[src/rtl/mm_ctrl_pkg.sv]
// Shared types and constants for the host-side RAM/accelerator sequencer.
package mm_ctrl_pkg;

    typedef enum logic [3:0] {
        ST_RX    = 4'd0,
        ST_WRAB  = 4'd1,
        ST_LDMAT = 4'd2,
        ST_START = 4'd3,
        ST_WAIT  = 4'd4,
        ST_WRRES = 4'd5,
        ST_RDRES = 4'd6,
        ST_CAPT  = 4'd7,
        ST_TX    = 4'd8
    } state_t;

    localparam int FRAME_BYTES = 8;
    localparam int RES_BYTES   = 4;

    // Word slots of the operand/result RAM
    localparam int WORD_A   = 0;
    localparam int WORD_B   = 1;
    localparam int WORD_RES = 2;

endpackage

[src/rtl/word_tx_ser.sv]
// Serializes a 32-bit word into RES_BYTES bytes, MSB first, over valid/ready.
// o_done pulses combinationally with the final accept so the caller can leave
// its wait state on the same edge the last byte is taken.
module word_tx_ser
    import mm_ctrl_pkg::*;
(
    input  logic        i_clk,
    input  logic        i_reset,
    input  logic        i_load,
    input  logic [31:0] i_word,
    input  logic        i_ready,
    output logic [7:0]  o_data,
    output logic        o_valid,
    output logic        o_done
);

    logic [31:0] r_shift;
    logic [1:0]  r_left;
    logic        r_valid;

    // Load the word, then shift one byte out per accepted transfer
    always_ff @(posedge i_clk or negedge i_reset) begin
        if (!i_reset) begin
            r_shift <= '0;
            r_left  <= '0;
            r_valid <= 1'b0;
        end else if (i_load) begin
            r_shift <= i_word;
            r_left  <= 2'(RES_BYTES - 1);
            r_valid <= 1'b1;
        end else if (r_valid && i_ready) begin
            if (r_left == 2'd0) begin
                r_valid <= 1'b0;
                r_shift <= '0;
            end else begin
                r_shift <= {r_shift[23:0], 8'h00};
                r_left  <= r_left - 2'd1;
            end
        end
    end

    assign o_data  = r_shift[31:24];
    assign o_valid = r_valid;
    assign o_done  = r_valid && i_ready && (r_left == 2'd0);

endmodule

[src/rtl/ram_host_seq.sv]
// Host sequencer: UART bytes -> X/Y operands in RAM -> accelerator run ->
// result committed to RAM -> result word read back and sent to UART.
//
// state  | meaning
// RX     | collect 8 frame bytes, drop partial frame on inter-byte gap
// WRAB   | write X/Y into RAM (cs/write/utrig)
// LDMAT  | load accelerator operands from RAM (cs/read/read4mat)
// START  | one-cycle mm_start, timeout counter armed
// WAIT   | wait for mm_done or timeout
// WRRES  | commit accelerator result to RAM (cs/write/trig)
// RDRES  | read result word (cs/read/read4c)
// CAPT   | result on read port, loaded into serializer
// TX     | serializer sends 4 bytes, back to RX on done
module ram_host_seq
    import mm_ctrl_pkg::*;
#(
    parameter int TIMEOUT = 1024,
    parameter int RX_GAP  = 65535
) (
    input  logic        i_clk,
    input  logic        i_reset,
    input  logic [7:0]  i_rx_data,
    input  logic        i_rx_valid,
    output logic [7:0]  o_tx_data,
    output logic        o_tx_valid,
    input  logic        i_tx_ready,
    output logic        o_ram_cs,
    output logic        o_ram_read,
    output logic        o_ram_read4mat,
    output logic        o_ram_read4c,
    output logic        o_ram_write,
    output logic        o_ram_trig,
    output logic        o_ram_utrig,
    output logic [31:0] o_ram_x,
    output logic [31:0] o_ram_y,
    input  logic [31:0] i_ram_res_to_c,
    output logic        o_mm_start,
    input  logic        i_mm_done,
    output logic        o_busy,
    output logic        o_err_timeout,
    output logic        o_rx_overrun
);

    localparam int TMO_W = $clog2(TIMEOUT + 1);
    localparam int GAP_W = $clog2(RX_GAP + 1);
    localparam logic [TMO_W-1:0] TMO_LOAD = TMO_W'(TIMEOUT - 1);
    localparam logic [GAP_W-1:0] GAP_LOAD = GAP_W'(RX_GAP - 1);

    state_t           r_state;
    logic [2:0]       r_byte_cnt;
    logic [55:0]      r_asm;
    logic [GAP_W-1:0] r_gap;
    logic [TMO_W-1:0] r_tmo;
    logic             r_cs;
    logic             r_read;
    logic             r_read4mat;
    logic             r_read4c;
    logic             r_write;
    logic             r_trig;
    logic             r_utrig;
    logic [31:0]      r_ram_x;
    logic [31:0]      r_ram_y;
    logic             r_mm_start;
    logic             r_busy;
    logic             r_err_timeout;
    logic             r_rx_overrun;

    logic [63:0]      w_frame;
    logic             w_gap_expired;
    logic             w_ser_load;
    logic             w_ser_done;

    // Incoming byte appended to the bytes already collected (big-endian)
    assign w_frame       = {r_asm, i_rx_data};
    assign w_gap_expired = (r_byte_cnt != 3'd0) && (r_gap == '0);
    assign w_ser_load    = (r_state == ST_CAPT);

    // Sequencer FSM with registered RAM strobes and status outputs
    always_ff @(posedge i_clk or negedge i_reset) begin
        if (!i_reset) begin
            r_state       <= ST_RX;
            r_byte_cnt    <= '0;
            r_asm         <= '0;
            r_gap         <= '0;
            r_tmo         <= '0;
            r_cs          <= 1'b0;
            r_read        <= 1'b0;
            r_read4mat    <= 1'b0;
            r_read4c      <= 1'b0;
            r_write       <= 1'b0;
            r_trig        <= 1'b0;
            r_utrig       <= 1'b0;
            r_ram_x       <= '0;
            r_ram_y       <= '0;
            r_mm_start    <= 1'b0;
            r_busy        <= 1'b0;
            r_err_timeout <= 1'b0;
            r_rx_overrun  <= 1'b0;
        end else begin
            r_cs       <= 1'b0;
            r_read     <= 1'b0;
            r_read4mat <= 1'b0;
            r_read4c   <= 1'b0;
            r_write    <= 1'b0;
            r_trig     <= 1'b0;
            r_utrig    <= 1'b0;
            r_mm_start <= 1'b0;

            if (i_rx_valid && (r_state != ST_RX)) begin
                r_rx_overrun <= 1'b1;
            end

            case (r_state)
                ST_RX: begin
                    if (i_rx_valid) begin
                        r_asm <= w_frame[55:0];
                        r_gap <= GAP_LOAD;
                        if (w_gap_expired) begin
                            // stale partial frame dropped, this byte starts a new one
                            r_byte_cnt <= 3'd1;
                        end else if (r_byte_cnt == 3'(FRAME_BYTES - 1)) begin
                            r_byte_cnt <= '0;
                            r_ram_x    <= w_frame[63:32];
                            r_ram_y    <= w_frame[31:0];
                            r_cs       <= 1'b1;
                            r_write    <= 1'b1;
                            r_utrig    <= 1'b1;
                            r_busy     <= 1'b1;
                            r_state    <= ST_WRAB;
                        end else begin
                            r_byte_cnt <= r_byte_cnt + 3'd1;
                        end
                    end else if (r_byte_cnt != 3'd0) begin
                        if (r_gap == '0) begin
                            r_byte_cnt <= '0;
                        end else begin
                            r_gap <= r_gap - 1'b1;
                        end
                    end
                end
                ST_WRAB: begin
                    r_cs       <= 1'b1;
                    r_read     <= 1'b1;
                    r_read4mat <= 1'b1;
                    r_state    <= ST_LDMAT;
                end
                ST_LDMAT: begin
                    r_mm_start <= 1'b1;
                    r_tmo      <= TMO_LOAD;
                    r_state    <= ST_START;
                end
                ST_START: begin
                    r_state <= ST_WAIT;
                end
                ST_WAIT: begin
                    if (i_mm_done) begin
                        r_cs    <= 1'b1;
                        r_write <= 1'b1;
                        r_trig  <= 1'b1;
                        r_state <= ST_WRRES;
                    end else if (r_tmo == '0) begin
                        r_err_timeout <= 1'b1;
                        r_busy        <= 1'b0;
                        r_state       <= ST_RX;
                    end else begin
                        r_tmo <= r_tmo - 1'b1;
                    end
                end
                ST_WRRES: begin
                    r_cs     <= 1'b1;
                    r_read   <= 1'b1;
                    r_read4c <= 1'b1;
                    r_state  <= ST_RDRES;
                end
                ST_RDRES: begin
                    r_state <= ST_CAPT;
                end
                ST_CAPT: begin
                    r_state <= ST_TX;
                end
                ST_TX: begin
                    if (w_ser_done) begin
                        r_busy  <= 1'b0;
                        r_state <= ST_RX;
                    end
                end
                default: begin
                    r_busy  <= 1'b0;
                    r_state <= ST_RX;
                end
            endcase
        end
    end

    word_tx_ser u_tx_ser (
        .i_clk   (i_clk),
        .i_reset (i_reset),
        .i_load  (w_ser_load),
        .i_word  (i_ram_res_to_c),
        .i_ready (i_tx_ready),
        .o_data  (o_tx_data),
        .o_valid (o_tx_valid),
        .o_done  (w_ser_done)
    );

    assign o_ram_cs       = r_cs;
    assign o_ram_read     = r_read;
    assign o_ram_read4mat = r_read4mat;
    assign o_ram_read4c   = r_read4c;
    assign o_ram_write    = r_write;
    assign o_ram_trig     = r_trig;
    assign o_ram_utrig    = r_utrig;
    assign o_ram_x        = r_ram_x;
    assign o_ram_y        = r_ram_y;
    assign o_mm_start     = r_mm_start;
    assign o_busy         = r_busy;
    assign o_err_timeout  = r_err_timeout;
    assign o_rx_overrun   = r_rx_overrun;

endmodule
[config.mk]
export PLATFORM = asap7
export DESIGN_NAME = ram_host_seq
export DESIGN_NICKNAME = d
export VERILOG_FILES = /design/src/rtl/mm_ctrl_pkg.sv /design/src/rtl/word_tx_ser.sv /design/src/rtl/ram_host_seq.sv
export SDC_FILE = /design/constraint.sdc
export NUM_CORES = 1
export LEC_CHECK = 0
export ABC_AREA = 1
export BUFFER_PORTS_ARGS = -buffer_cell BUFx3_ASAP7_75t_R
export CAP_MARGIN = 15
export CORE_ASPECT_RATIO = 2
export CORE_MARGIN = 1.2
export CORE_UTILIZATION = 54
export CORNER = BC
export DETAILED_ROUTE_END_ITERATION = 10
export GPL_ROUTABILITY_DRIVEN = 0
export PLACE_DENSITY = 0.75
export RECOVER_POWER = 25
export SYNTH_ARGS = -nofsm -noshare
export SYNTH_HDL_FRONTEND = slang
export SYNTH_HIERARCHICAL = 1
export SYNTH_MINIMUM_KEEP_SIZE = 0
export SYNTH_SLANG_ARGS = --single-unit
[constraint.sdc]
# times in ps, capacitances in fF
create_clock -name i_clk -period 220 [get_ports i_clk]
set_clock_uncertainty 10 [all_clocks]
set_input_delay 22 -clock i_clk [delete_from_list [all_inputs] [get_ports i_clk]]
set_output_delay 22 -clock i_clk [all_outputs]
set_load 5 [all_outputs]
==> flow_summary.yaml, run 1 <==
worst_hold_path:
  whs_endpoint: "o_ram_y[4]"
  hold_depth: 6
  min-delay-start: "i_rx_data[4]"
  hp-class: "primary input to register"
clocking:
  cts_max_level: 4
  clock_latency_ps: 62
  cts_num_sinks: 200
  cts_buffers: 17
  clockBufferDepth: 2
  tritoncts: "built"
  clkTransAtPathRegs_ps: 12
  clockRootBuffer: "BUFx8"
logic_synthesis:
  ys_ff_latch: 200
  ys.warnings.count: 33
  syn_area_sq_um: 152
  synthTopCellsByArea: "DFFASRHQNx1 (50%), NAND2x1 (7.9%), OAI21x1 (6.5%)"
  syn_inst: 1062
  syn_avg_cell_area_sq_um: 0.143
  synth_top_area_share_pct: 49.9
  synth_top_area_cell: "DFFASRHQNx1"
  ys_seq_area_share_pct: 49.9
  synth.distinct_cells: 31
setup_path:
  crit_path_max_fanout: 6
  critPathLaunchType: "register"
  r2r_setup_slack_ps: -1
  r2r_start: "r_gap[8]"
  worst_ep_required_time_ps: 253
  path_class: "register to register"
  r2r_end: "o_ram_y[28]"
  cp-end-kind: "register"
  r2r_cells: 11
  cp_data_arrival_time_ps: 254
detailed_routing:
  drtPass1Iterations: 4
  dr_wl_m3_um: 1840
  drt-total-wl_um: 3170
  routedWlPerCell_um: 1.80
  postRouteAntennaNets: 0
  top_layer_used: "M5"
  m4WireLength_um: 245
  drtIter0Drc: 223
  drc_errors: 0
  vias: 10600
  viasPerCell: 6.04
  m2Wirelength_um: 1030
place:
  portBuffers: 128
  dp_hpwl_um: 2210
global_routing:
  grt_overflow: 0
  grt_usage_pct: 10.5
  grt_pass1_vias: 10200
  grt_pass1_wl_um: 5060
  grt_max_degree: 63
layout:
  antenna_cells: 0
  drive_above_1_share_pct: 31.0
  synthToLayoutAreaGrowth_pct: 31.3
  nets: 1621
floorplan:
  initial_utilization_pct: 54.9
  core.rowCount: 87
  fp.dieH_um: 26.1
  die-area_sq_um: 372
  core_sq_um: 277
  ios: 129
  die_w_um: 14.3
power:
  cellPowerDensity_nw_per_um2: 34400
  p_total_uw: 6860
  p_leak_uw: 0.103
  ir_worst_vdd_mv: 10.2
run_status:
  status: "complete, but fails checks"
  violations: "negative setup slack"
sta:
  slew_headroom_pct: 45.9
  rsz0062_at_grt: "true"
  worst_pin_slew_ps: 173
  holdWs_ps: 3.52
  hold_viol: 0
  fmax_mhz: 4520
  fin_crit_ps: 221
  slew_viol_final: 0
  finalWorstSetupSlack_ps: -1.26
  setup_tns_ps: -5.25
  finalSetupViolations: 9
  post-route-period-util_pct: 101
job:
  drv_cap: 0
[Yosys cell counts]
master,instances
DFFASRHQNx1,200
INVx1,194
INVx5,1
XNOR2x2,2
NOR3x1,38
OR3x1,3
AO21x1,89
TIEHIx1,2
BUFx4f,2
OR4x1,1
AOI211x1,2
BUFx2,35
OR2x2,5
NAND3x1,4
BUFx3,12
AND4x1,1
AO32x1,1
NOR2x1,92
OA21x2,3
XOR2x2,4
OAI21x1,84
NAND2x1,137
INVx3,1
OA211x2,1
NOR2x2,5
AND2x2,37
BUFx6f,9
AOI21x1,47
AND3x1,16
INVx2,9
NAND2x2,25
[registers in the layout (all words and copies together), names as in the netlist, 2 cells and up]
signal	count
o_ram_x	32
r_asm	56
r_gap	16
r_state	4
u_tx_ser/r_shift	32
u_tx_ser/r_left	2
r_byte_cnt	3
o_ram_y	32
r_tmo	11
[repair_timing]
action                     4_1_cts  5_1_grt
hold buffers                   138        0
resized for setup                9       23
setup buffers                    7        4
setup endpoints to repair       51       91
gates cloned                     3        6
hold endpoints to repair       105        0
pin swaps                        6       11
[per-stage QoR]
stage	instances	instance area (sq um)	util (%)	worst slack (ps)
final	1763	199	72.1	-1.26
after global routing	1763	199	72.1	-7.32
after CTS	1754	198	71.6	-0.173
after detailed placement	1574	179	64.7	0.858
after global placement	1574	179	64.7	2.30
after floorplan	1260	161	-	-4.78
[area by class of cell]
cell class                 instances  area (sq um)
clock buffer                      20          5.79
clock inverter                    12          1.34
fill                            1350          77.1
inverter                         205          9.23
multi-input combinational        598          62.4
sequential                       200          75.8
tap                              174          5.07
tie                              200          8.75
timing repair buffer             354          31.0
[worst max path at each step]
stage / end / start / cells after the start
2_1_floorplan: o_ram_x[20] / r_gap[4] / 11
3_3_place_gp: o_ram_y[18] / r_gap[1] / 10
3_5_place_dp: o_ram_x[24] / r_gap[13] / 10
4_1_cts: o_ram_y[15] / r_gap[2] / 12
5_1_grt: o_ram_y[23] / r_gap[8] / 11
6_report: o_ram_y[28] / r_gap[8] / 11
[cell usage in the layout (no fill, tap or decap), types with 2 or more instances in the layout]
master	n
AND2x2	37
AND3x1	16
AO21x1	89
AOI211x1	2
AOI21x1	47
BUFx12f	4
BUFx16f	17
BUFx2	148
BUFx3	186
BUFx4f	2
BUFx6f	12
BUFx8	2
DFFASRHQNx1	200
INVx1	192
INVx2	10
INVx3	5
INVx4	3
INVx5	6
NAND2x1	127
NAND2x2	35
NAND3x1	4
NOR2x1	90
NOR2x2	7
NOR3x1	38
OA21x2	3
OAI21x1	85
OR2x2	5
OR3x1	3
TIEHIx1	200
XNOR2x2	2
XOR2x2	4
[critical path, stage by stage, from the launching register on]
cell and delay [ps]:
DFFASRHQNx1 45, NAND2x1 20, NOR2x2 13, NAND2x2 13
NOR2x2 9, INVx2 9, NOR2x2 9, NOR2x2 11
BUFx6f 17, BUFx3 21, NAND2x1 11, OAI21x1 7
[per-layer routing]
layer / GRT usage (%) / vias to the layer above
M1: - / 4059
M2: 20.9 / 5982
M3: 24.8 / 546
M4: 2.46 / 55
M5: 2.17 / 0
M6: 0 / 0
M7: 0 / -
[cells by family (layout without fill, tap and decap cells)]
kind of cell | count (synthesis) | after routing | synth area share (%)
and+or+nand+nor | 364 | 364 | 24.2
buffers and inverters | 263 | 591 | 9.44
AOI/OAI and AO/OA | 227 | 228 | 15.8
DFF | 200 | 200 | 49.9
xor gates and xnor gates | 6 | 6 | 0.634
other | 2 | 200 | 0.0576
[power breakdown]
part | internal [uW] | leakage [uW] | switching (uW) | total (uW)
Clock | 787 | 0.00666 | 588 | 1380
Combinational | 1240 | 0.0733 | 1820 | 3060
Sequential | 2000 | 0.0228 | 420 | 2420
Total | 4030 | 0.103 | 2830 | 6860
Note: power is estimated with default switching activity, not from simulation.
==> run 2, diff against run 1 <==
CTS_CLUSTER_DIAMETER = 8   (was unset)
GPL_TIMING_DRIVEN = 0   (was unset)
SKIP_CTS_REPAIR_TIMING = 1   (was unset)
==> flow_summary.yaml, run 2 (synthesized netlist as in run 1, its figures left out) <==
run_status:
  status: "complete, but fails checks"
  violations: "negative setup slack"
setup_path:
  crit_path_max_fanout: 10
  cp-end-kind: "register"
  worst_path_largest_cell_delay_ps: 50
  crit_top_cell: "NOR2x2"
  critical_path_buf_inv_count: 3
  r2r_start: "r_gap[7]"
  crit_chain: "NAND2x1, NOR2x2, NAND2x2, NOR2x2, INVx2, NOR2x1, NOR2x2, BUFx6f, BUFx12f, NAND2x1, OAI21x1"
  path_class: "register to register"
  slowest_stage: "DFFASRHQNx1"
  r2r_cells: 11
  cp_data_arrival_time_ps: 278
  r2r_setup_slack_ps: -22
  worst_ep_required_time_ps: 257
  crit_family: "simple AND/OR/NAND/NOR gates"
  r2r_end: "o_ram_x[25]"
  critPathLaunchType: "register"
clocking:
  cts_max_level: 4
  tritoncts: "built"
  cts_num_sinks: 200
  clockRootBuffer: "BUFx8"
  clock_latency_ps: 65
  cts_buffers: 17
  clockBufferDepth: 2
  clkTransAtPathRegs_ps: 12
layout:
  regMostFlops: "r_asm"
  largest_reg_flops: 56
  nets: 1651
  synthToLayoutAreaGrowth_pct: 32.6
  antenna_cells: 0
  drive_above_1_share_pct: 32.6
  final_cell_mix: "DFFASRHQNx1 (200), TIEHIx1 (200), BUFx3 (191)"
global_routing:
  grt_pass1_vias: 9310
  grt_pass1_wl_um: 4760
  grt_usage_pct: 9.92
  grt_overflow: 0
  grt_max_degree: 76
worst_hold_path:
  hold_depth: 6
  min-delay-start: "i_rx_data[5]"
  whs_endpoint: "o_ram_y[5]"
  hp-class: "primary input to register"
job:
  drv_cap: 0
power:
  p_leak_uw: 0.105
  cellPowerDensity_nw_per_um2: 34900
  ir_worst_vdd_mv: 11.2
place:
  dp_hpwl_um: 2320
  portBuffers: 127
  pre_cts_ws_ps: -26.2
detailed_routing:
  drt-total-wl_um: 3290
  vias: 10600
  viasPerCell: 5.94
  drc_errors: 0
  routedWlPerCell_um: 1.84
  drtIter0Drc: 164
  postRouteAntennaNets: 0
  drtPass1Iterations: 4
sta:
  worst_pin_slew_ps: 274
  slew_headroom_pct: 14.5
  slew_viol_final: 0
  fin_crit_ps: 242
  finalWorstSetupSlack_ps: -21.7
  rsz0062_at_grt: "true"
  hold_viol: 0
  holdWs_ps: 2.30
  fmax_mhz: 4140
  post-route-period-util_pct: 110
  finalSetupViolations: 76
floorplan:
  initial_utilization_pct: 54.9
  die-area_sq_um: 372
  die_w_um: 14.3
  core.rowCount: 87
  fp.dieH_um: 26.1
  core_sq_um: 277
  ios: 129
run 2: worst max-delay path by stage:
| stage | start | end | slack (ps) | cells past startpoint |
|---|---|---|---|---|
| after CTS | r_gap[7] | o_ram_y[12] | -38 | 10 |
| after global placement | r_gap[0] | o_ram_y[12] | -25 | 10 |
| after floorplan | r_gap[4] | o_ram_x[20] | -5 | 11 |
| after detailed placement | r_gap[4] | o_ram_y[12] | -26 | 10 |
| after global routing | r_gap[7] | o_ram_x[22] | -28 | 11 |
| final | r_gap[7] | o_ram_x[25] | -22 | 11 |
run 2: final cells by class:
type                    instances  area (sq um)
clock buffers                  21          5.96
clock inverters                 7         0.554
well taps                     174          5.07
plain buffers                  56          5.98
inverters                     205          9.35
repair buffers                329          27.4
flip-flops and latches        200          75.8
tie cells                     200          8.75
fillers                      1381          75.2
multi-input cells             597          62.4
run 2: metrics by stage:
step / std cells / TNS (ps) / cell area [sq um] / total power, uW / utilization [%]
6_report: 1789 / -1206 / 201 / 7030 / 72.8
5_1_grt: 1789 / -1799 / 201 / 7250 / 72.8
4_1_cts: 1591 / -3324 / 184 / 6680 / 66.7
3_5_place_dp: 1563 / -2178 / 178 / 5350 / 64.3
3_3_place_gp: 1561 / -2043 / 177 / 5320 / 64.1
2_1_floorplan: 1260 / -195 / 161 / 4630 / -
run 2: tightest hold or removal path: cells and delay by family:
kind | cells | cell delay, ps
and+or+nand+nor | 1 | 10
buffers and inverters | 4 | 48
AOI/OAI and AO/OA | 1 | 6
run 2: power breakdown:
group	internal (uW)	total (uW)	switching, uW	leakage (uW)
Sequential	2010	2440	435	0.0228
Clock	792	1340	544	0.00634
Combinational	1400	3250	1860	0.0762
run 2: routing by layer:
| metal | wire [um] | global-route usage [%] | up-vias |
|---|---|---|---|
| M1 | - | - | 4112 |
| M7 | 0 | 0 | - |
| M4 | 225 | 2.63 | 73 |
| M5 | 75 | 2.16 | 0 |
| M3 | 1910 | 23.2 | 479 |
| M6 | 0 | 0 | 0 |
| M2 | 1080 | 19.9 | 5956 |
